## src/rtl/mem_bist_pkg.sv

```systemverilog
// ---------------------------------------------------------------------------
// mem_bist_pkg
// Shared types and helpers for the memory BIST engine.
//   state_e      : controller FSM states
//   pat_e        : test pattern identifiers (index == bit position in pat_sel)
//   pattern_data : expected/write data for a pattern at a given address
//   find_pat     : lowest enabled pattern index at or above a starting index
// Pattern data is produced at a fixed 32-bit width and truncated by the caller,
// so memories up to 32 bits wide are supported.
// ---------------------------------------------------------------------------
package mem_bist_pkg;

    typedef enum logic [2:0] {
        ST_IDLE,
        ST_WR,
        ST_RD,
        ST_RD_WAIT,
        ST_CHK,
        ST_NEXT,
        ST_DONE
    } state_e;

    typedef enum logic [1:0] {
        PAT_ZERO,
        PAT_ADDR,
        PAT_CHKB,
        PAT_ONES
    } pat_e;

    localparam logic [31:0] CHKB_EVEN = 32'h5555_5555;
    localparam logic [31:0] CHKB_ODD  = 32'hAAAA_AAAA;

    function automatic logic [31:0] pattern_data(input pat_e pat, input logic [31:0] addr);
        logic [31:0] d;
        d = '0;
        case (pat)
            PAT_ZERO: d = '0;
            PAT_ADDR: d = addr;
            PAT_CHKB: d = addr[0] ? CHKB_ODD : CHKB_EVEN;
            PAT_ONES: d = '1;
            default:  d = '0;
        endcase
        return d;
    endfunction

    // Result bit 2 flags that an enabled pattern was found; bits 1:0 hold its index.
    // Scanning downwards lets the lowest qualifying index win.
    function automatic logic [2:0] find_pat(input logic [3:0] mask, input logic [2:0] from);
        logic [2:0] r;
        r = '0;
        for (int i = 3; i >= 0; i--) begin
            if (mask[i] && (3'(i) >= from)) begin
                r = {1'b1, 2'(i)};
            end
        end
        return r;
    endfunction

endpackage

```

## src/rtl/mem_bist_pattern_gen.sv

```systemverilog
// ---------------------------------------------------------------------------
// mem_bist_pattern_gen
// Combinational pattern generator shared by the write path (data_in) and the
// check path (expected read data).
// Ports:
//   pat   in  2       pattern index (pat_e encoding)
//   addr  in  ADDR_W  memory address
//   data  out DATA_W  pattern value for that address
// ---------------------------------------------------------------------------
module mem_bist_pattern_gen
    import mem_bist_pkg::*;
#(
    parameter int ADDR_W = 5,
    parameter int DATA_W = 8
) (
    input  logic [1:0]        pat,
    input  logic [ADDR_W-1:0] addr,
    output logic [DATA_W-1:0] data
);

    assign data = DATA_W'(pattern_data(pat_e'(pat), 32'(addr)));

endmodule

```

## src/rtl/mem_bist_ctrl.sv

```systemverilog
// ---------------------------------------------------------------------------
// mem_bist_ctrl
// Memory built-in self-test engine. For each enabled pattern it writes every
// address, then reads each address back and compares against the pattern.
// Ports:
//   clk, rst_n            clock, asynchronous active-low reset
//   start, abort, pat_sel run control and pattern enable mask
//   read, write, addr,    memory interface (single-port synchronous memory)
//   data_in, data_out
//   busy, done, pass      run status
//   err_cnt, cur_pat      saturating mismatch count, active pattern index
// Optional feature (macro MEM_BIST_ERRLOG_EN): fail_addr, fail_data, fail_exp,
// fail_pat capture the first mismatch of a run.
// ---------------------------------------------------------------------------
module mem_bist_ctrl
    import mem_bist_pkg::*;
#(
    parameter int ADDR_W = 5,
    parameter int DATA_W = 8,
    parameter int RD_LAT = 1,
    parameter int ERR_W  = 8
) (
    input  logic              clk,
    input  logic              rst_n,
    input  logic              start,
    input  logic              abort,
    input  logic [3:0]        pat_sel,
    output logic              read,
    output logic              write,
    output logic [ADDR_W-1:0] addr,
    output logic [DATA_W-1:0] data_in,
    input  logic [DATA_W-1:0] data_out,
    output logic              busy,
    output logic              done,
    output logic              pass,
    output logic [ERR_W-1:0]  err_cnt,
    output logic [1:0]        cur_pat
`ifdef MEM_BIST_ERRLOG_EN
    ,
    output logic [ADDR_W-1:0] fail_addr,
    output logic [DATA_W-1:0] fail_data,
    output logic [DATA_W-1:0] fail_exp,
    output logic [1:0]        fail_pat
`endif
);

    // RD_WAIT runs for RD_LAT-1 cycles; the counter's final value ends the wait.
    localparam logic [1:0] WAIT_LAST = (RD_LAT > 1) ? 2'(RD_LAT - 2) : 2'd0;

    state_e            state_q, state_d;
    logic [ADDR_W-1:0] addr_q, addr_d;
    logic [1:0]        cur_pat_q, cur_pat_d;
    logic [3:0]        mask_q, mask_d;
    logic [ERR_W-1:0]  err_cnt_q, err_cnt_d;
    logic [1:0]        wait_q, wait_d;
    logic [DATA_W-1:0] wdata_q, wdata_d;

    logic [DATA_W-1:0] pat_data;
    logic [2:0]        first_pat;
    logic [2:0]        next_pat;
    logic              last_addr;
    logic              mismatch;
    logic              in_run;
    logic              accept_start;
    logic              do_abort;

    mem_bist_pattern_gen #(
        .ADDR_W (ADDR_W),
        .DATA_W (DATA_W)
    ) u_pattern_gen (
        .pat  (cur_pat_q),
        .addr (addr_q),
        .data (pat_data)
    );

    // The mask is captured at start so pattern sequencing is immune to pat_sel changing mid-run.
    assign first_pat    = find_pat(pat_sel, 3'd0);
    assign next_pat     = find_pat(mask_q, {1'b0, cur_pat_q} + 3'd1);
    assign last_addr    = (addr_q == {ADDR_W{1'b1}});
    assign mismatch     = (data_out !== pat_data);
    assign in_run       = state_q inside {ST_WR, ST_RD, ST_RD_WAIT, ST_CHK, ST_NEXT};
    assign accept_start = start && ((state_q == ST_IDLE) || (state_q == ST_DONE));
    assign do_abort     = abort && in_run;

    always_ff @(posedge clk or negedge rst_n) begin
        if (!rst_n) begin
            state_q <= ST_IDLE;
        end else begin
            state_q <= state_d;
        end
    end

    always_comb begin
        state_d = state_q;
        case (state_q)
            ST_IDLE, ST_DONE: if (start) state_d = first_pat[2] ? ST_WR : ST_DONE;
            ST_WR:            if (last_addr) state_d = ST_RD;
            ST_RD:            state_d = (RD_LAT == 1) ? ST_CHK : ST_RD_WAIT;
            ST_RD_WAIT:       if (wait_q == WAIT_LAST) state_d = ST_CHK;
            ST_CHK:           state_d = last_addr ? ST_NEXT : ST_RD;
            ST_NEXT:          state_d = next_pat[2] ? ST_WR : ST_DONE;
            default:          state_d = ST_IDLE;
        endcase
        if (do_abort) state_d = ST_IDLE;
    end

    // Datapath registers; addr only moves on entry to a strobe cycle so it holds otherwise.
    always_comb begin
        addr_d    = addr_q;
        cur_pat_d = cur_pat_q;
        mask_d    = mask_q;
        err_cnt_d = err_cnt_q;
        wait_d    = wait_q;
        wdata_d   = wdata_q;
        if (accept_start) begin
            err_cnt_d = '0;
            mask_d    = pat_sel;
            cur_pat_d = first_pat[1:0];
            if (first_pat[2]) addr_d = '0;
        end else if (!do_abort) begin
            case (state_q)
                ST_WR: begin
                    wdata_d = pat_data;
                    addr_d  = last_addr ? '0 : addr_q + 1'b1;
                end
                ST_RD:      wait_d = '0;
                ST_RD_WAIT: wait_d = wait_q + 2'd1;
                ST_CHK: begin
                    if (mismatch && (err_cnt_q != {ERR_W{1'b1}})) err_cnt_d = err_cnt_q + 1'b1;
                    if (!last_addr) addr_d = addr_q + 1'b1;
                end
                ST_NEXT: begin
                    if (next_pat[2]) begin
                        cur_pat_d = next_pat[1:0];
                        addr_d    = '0;
                    end
                end
                default: ;
            endcase
        end
    end

    always_ff @(posedge clk or negedge rst_n) begin
        if (!rst_n) begin
            addr_q    <= '0;
            cur_pat_q <= '0;
            mask_q    <= '0;
            err_cnt_q <= '0;
            wait_q    <= '0;
            wdata_q   <= '0;
        end else begin
            addr_q    <= addr_d;
            cur_pat_q <= cur_pat_d;
            mask_q    <= mask_d;
            err_cnt_q <= err_cnt_d;
            wait_q    <= wait_d;
            wdata_q   <= wdata_d;
        end
    end

    // Strobes decode straight from the state flop, so an async reset drops them at once.
    always_comb begin
        read  = 1'b0;
        write = 1'b0;
        busy  = in_run;
        done  = 1'b0;
        case (state_q)
            ST_WR:   write = 1'b1;
            ST_RD:   read  = 1'b1;
            ST_DONE: done  = 1'b1;
            default: ;
        endcase
        data_in = (state_q == ST_WR) ? pat_data : wdata_q;
        addr    = addr_q;
        err_cnt = err_cnt_q;
        cur_pat = cur_pat_q;
        pass    = done && (err_cnt_q == '0);
    end

`ifdef MEM_BIST_ERRLOG_EN
    logic [ADDR_W-1:0] fail_addr_q, fail_addr_d;
    logic [DATA_W-1:0] fail_data_q, fail_data_d;
    logic [DATA_W-1:0] fail_exp_q, fail_exp_d;
    logic [1:0]        fail_pat_q, fail_pat_d;

    // err_cnt never decreases within a run, so a zero count marks the first mismatch.
    always_comb begin
        fail_addr_d = fail_addr_q;
        fail_data_d = fail_data_q;
        fail_exp_d  = fail_exp_q;
        fail_pat_d  = fail_pat_q;
        if (accept_start) begin
            fail_addr_d = '0;
            fail_data_d = '0;
            fail_exp_d  = '0;
            fail_pat_d  = '0;
        end else if (!do_abort && (state_q == ST_CHK) && mismatch && (err_cnt_q == '0)) begin
            fail_addr_d = addr_q;
            fail_data_d = data_out;
            fail_exp_d  = pat_data;
            fail_pat_d  = cur_pat_q;
        end
    end

    always_ff @(posedge clk or negedge rst_n) begin
        if (!rst_n) begin
            fail_addr_q <= '0;
            fail_data_q <= '0;
            fail_exp_q  <= '0;
            fail_pat_q  <= '0;
        end else begin
            fail_addr_q <= fail_addr_d;
            fail_data_q <= fail_data_d;
            fail_exp_q  <= fail_exp_d;
            fail_pat_q  <= fail_pat_d;
        end
    end

    assign fail_addr = fail_addr_q;
    assign fail_data = fail_data_q;
    assign fail_exp  = fail_exp_q;
    assign fail_pat  = fail_pat_q;
`endif

endmodule
```

## config.mk

```make
export PLATFORM = asap7
export DESIGN_NAME = mem_bist_ctrl
export DESIGN_NICKNAME = d
export VERILOG_FILES = /design/src/rtl/mem_bist_pkg.sv /design/src/rtl/mem_bist_pattern_gen.sv /design/src/rtl/mem_bist_ctrl.sv
export SDC_FILE = /design/constraint.sdc
export NUM_CORES = 1
export LEC_CHECK = 0
export BUFFER_PORTS_ARGS = -buffer_cell BUFx3_ASAP7_75t_R
export CAP_MARGIN = 15
export CORE_UTILIZATION = 55
export CORNER = BC
export CTS_CLUSTER_DIAMETER = 40
export DETAILED_ROUTE_END_ITERATION = 10
export PLACE_DENSITY = 0.79
export SLEW_MARGIN = 20
export SYNTH_ARGS = -nofsm -noshare
export SYNTH_HDL_FRONTEND = slang
export SYNTH_HIERARCHICAL = 1
export SYNTH_MINIMUM_KEEP_SIZE = 0
export SYNTH_SLANG_ARGS = --single-unit
```

## constraint.sdc

```tcl
# times in ps, capacitances in fF
create_clock -name clk -period 290 [get_ports clk]
set_input_delay 29 -clock clk [delete_from_list [all_inputs] [get_ports clk]]
set_output_delay 29 -clock clk [all_outputs]
set_load 1 [all_outputs]
```

==> metrics.md <==
| Metric | Value |
|---|---|
| Worst rel slew slack | 0.658 |
| # setup viols final | 0 |
| CTS H-Tree Depth | 2 |
| Wire length on M3 | 319 um |
| Initial Util | 0.573 |
| GPL Wtd Cong | 0.544 |
| Seq/Total Area, Yosys | 0.349 |
| DRC Markers | 0 |
| Pin count of the biggest net entering global routing | 32 |
| Hold Path Depth | 2 |
| Distinct cells, synth | 33 |
| Reg2reg path depth | 9 |
| Filler instances | 349 |
| Clock root cell | BUFx2 |
| Buf/Inv on CP | 2 |
| CP arrival | 243 ps |
| CTS tree | done |
| Final Hold Fails | 0 |
| Yosys warnings | 33 |
| Setup CP Type | reg -> out |
| FFs w/ async S/R, synth | 1.00 |
| Vias per inst | 6.94 |
| Die X | 9.83 um |
| Fmax achieved | 3.68 GHz |
| Routed WL per cell | 1.73 um |
| Hold Path Class | in -> reg |
| Multi-input logic area | 19.6 um^2 |
| Die Y | 9.83 um |
| Total core area | 58.8 um^2 |
| Maximum VDD drop | 0.00625 V |
| Pleak | 21.7 nW |
| Total track usage | 0.0858 |
| First-iteration detailed-routing DRC count | 50 |
| Area Growth Syn to Fin | 21.0% |
| Flop and latch count out of synthesis | 31 |
| Post-layout min period | 272 ps |
| Storage cell area | 11.8 um^2 |
| CP startpoint kind | flip-flop |
| DRT Pass-1 Iters | 3 |
| Crit end category | output port |
| Pwr per Cell Area | 29900 mW/mm^2 |
| ANT cells | 0 |
| Max FO, Critical Path | 19 |
| Routed vias | 2700 |
| Post-cts hold buffer count | 1 |
| PortBufs | 43 |
| Clock transition at path regs | 24 ps |
| R2r startpoint | addr[0]$_DFFE_PN0P_ |
| Post_cts resized | 0 |
| Vias in the first global route | 2393 |
| Status | finished, final reports clean |
| Wire length on M4 | 65 um |
| RSZ-0062 raised after global routing | false |
| Max-cap violations | 0 |
| Min-Delay Endpoint | mask_q[2]$_DFFE_PN0P_ |
| Cells after Synth | 257 |
| RR Endpoint | err_cnt[1]$_DFFE_PN0P_ |
| CP max stage cell | DFFASRHQNx1 |
| CTS Buf Count | 5 |
| Critical-path cell list | INVx1 -> AND2x2 -> NOR2x1 -> AO21x1 -> BUFx3 |
| Final net count | 348 |
| Worst Skew | 3.75 ps |
| Die ar. | 96.5 um^2 |
| Mapped Area | 33.7 um^2 |
| Clock Tree Buf Depth | 2 |
| Fin. max-slew vios | 0 |
| Overall Power | 1.22 mW |
| First-pass GRT wire length | 1.09 mm |
| CP delay by family, top | flip-flops |
| Critical path's largest stage delay | 72 ps |
| M2 WL | 266 um |
| Total gr overflow | 0 |
| I/O pin total | 44 |
| Syn_area_per_cell | 0.131 um^2 |
| DP HPWL | 507 um |
| Min-delay src | pat_sel[2] |
| Site Rows | 28 |
| Worst EP required | 261 ps |
| Post-synth top flop | DFFASRHQNx1 |
| Top layer in use | M5 |
| Worst skew pair latency | 38 ps |
| Fin crit share | 0.938 |
| Sink Count | 31 |
| Setup bufs post-CTS | 0 |
| Layout cell share with drive strength beyond 1 | 0.369 |
| Reg-to-reg setup timing slack | 33 ps |
| WL final | 672 um |
| Actual slew at the worst max-slew pin | 110 ps |
| Routed Antenna Nets | 0 |
| Setup_tns | 0 ps |
==> worst max-delay path by stage <==
stage          slack [ps]                     end  cells after the start                   start
6_report               18              data_in[0]                      5  state_q[0]$_DFFE_PN0P_
5_1_grt                 9              data_in[4]                      5  state_q[0]$_DFFE_PN0P_
4_1_cts                20                    pass                      6  state_q[2]$_DFFE_PN0P_
3_5_place_dp           38  err_cnt[1]$_DFFE_PN0P_                      9     addr[0]$_DFFE_PN0P_
3_3_place_gp           43  err_cnt[1]$_DFFE_PN0P_                      9     addr[0]$_DFFE_PN0P_
2_1_floorplan          33  err_cnt[1]$_DFFE_PN0P_                     10  cur_pat[1]$_DFFE_PN0P_
==> cells in the mapped netlist, types with 6 or more instances <==
cell type / count / share of area
NAND2x1: 16 / 0.042
XNOR2x2: 8 / 0.038
OAI21x1: 8 / 0.028
INVx1: 26 / 0.034
DFFASRHQNx1: 31 / 0.35
NOR2x1: 19 / 0.049
OR4x1: 9 / 0.027
AO21x1: 28 / 0.073
OA21x2: 24 / 0.073
OR3x1: 11 / 0.029
BUFx2: 6 / 0.013
AND3x1: 14 / 0.036
OA211x2: 10 / 0.035
AND2x2: 12 / 0.031
==> per-layer routing <==
metal  vias up  global-route usage
M5           0              0.0225
M6           0                   0
M2        1473               0.211
M1        1026                   -
M4          25              0.0283
M3         176               0.160
M7           -                   0
==> layout make-up <==
cell class | count | share of cell area
Tap cell | 56 | 0.0401
Sequential cell | 31 | 0.288
Clock buffer | 7 | 0.0190
Timing Repair Buffer | 49 | 0.105
Multi-Input combinational cell | 186 | 0.482
Tie cell | 31 | 0.0333
Clock inverter | 1 | 0.00179
Inverter | 28 | 0.0308
==> per-stage QoR <==
| stage | worst slack (ps) | area (um^2) | utilization | instances | hold slack, ps |
|---|---|---|---|---|---|
| 3_5_place_dp | 38.2 | 39.8 | 0.678 | 380 | 39.0 |
| 4_1_cts | 19.6 | 40.8 | 0.693 | 389 | 4.70 |
| 3_3_place_gp | 42.5 | 39.8 | 0.678 | 380 | 38.8 |
| 6_report | 17.9 | 40.8 | 0.693 | 389 | 5.61 |
| 5_1_grt | 8.78 | 40.8 | 0.693 | 389 | 2.74 |
| 2_1_floorplan | 32.6 | 35.0 | - | 287 | 12.1 |
==> report_power, final <==
part | total [mW] | internal [mW] | switching [mW]
Sequential | 0.316 | 0.238 | 0.0779
Combinational | 0.781 | 0.420 | 0.361
Clock | 0.123 | 0.0637 | 0.0591
==> placed cells by master, fill, tap and decap left out, types with 10 or more instances in the layout <==
| cell | count |
|---|---|
| OR3x1 | 11 |
| AND2x2 | 12 |
| NOR2x1 | 19 |
| INVx1 | 26 |
| AO21x1 | 28 |
| OA211x2 | 10 |
| BUFx3 | 48 |
| AND3x1 | 14 |
| NAND2x1 | 16 |
| OA21x2 | 24 |
| TIEHIx1 | 31 |
| DFFASRHQNx1 | 31 |
==> worst reg2reg max path: stages (launching register included) <==
cell and delay [ps]:
DFFASRHQNx1 46, INVx1 25, INVx1 16, AO21x1 21
OA21x2 15, XNOR2x2 21, AND4x1 26, AO21x1 30
OA21x2 25, OA31x2 20
==> registers in the layout, summed over array words and instances, names as in the netlist <==
signal / count
state_q: 3
err_cnt: 8
cur_pat: 2
mask_q: 3
wait_q: 2
wdata_q: 8
addr: 5
==> logic make-up (layout without fill, tap and decap cells) <==
| kind of cell | count (synthesis) | after routing | share of synthesized area |
|---|---|---|---|
| xor gates and xnor gates | 8 | 8 | 0.0381 |
| and+or+nand+nor | 91 | 91 | 0.248 |
| AOI/OAI and AO/OA | 87 | 87 | 0.297 |
| DFF | 31 | 31 | 0.349 |
| buffers and inverters | 39 | 85 | 0.0667 |
| other | 1 | 31 | 0.00130 |
Note: power is estimated with default switching activity, not from simulation.
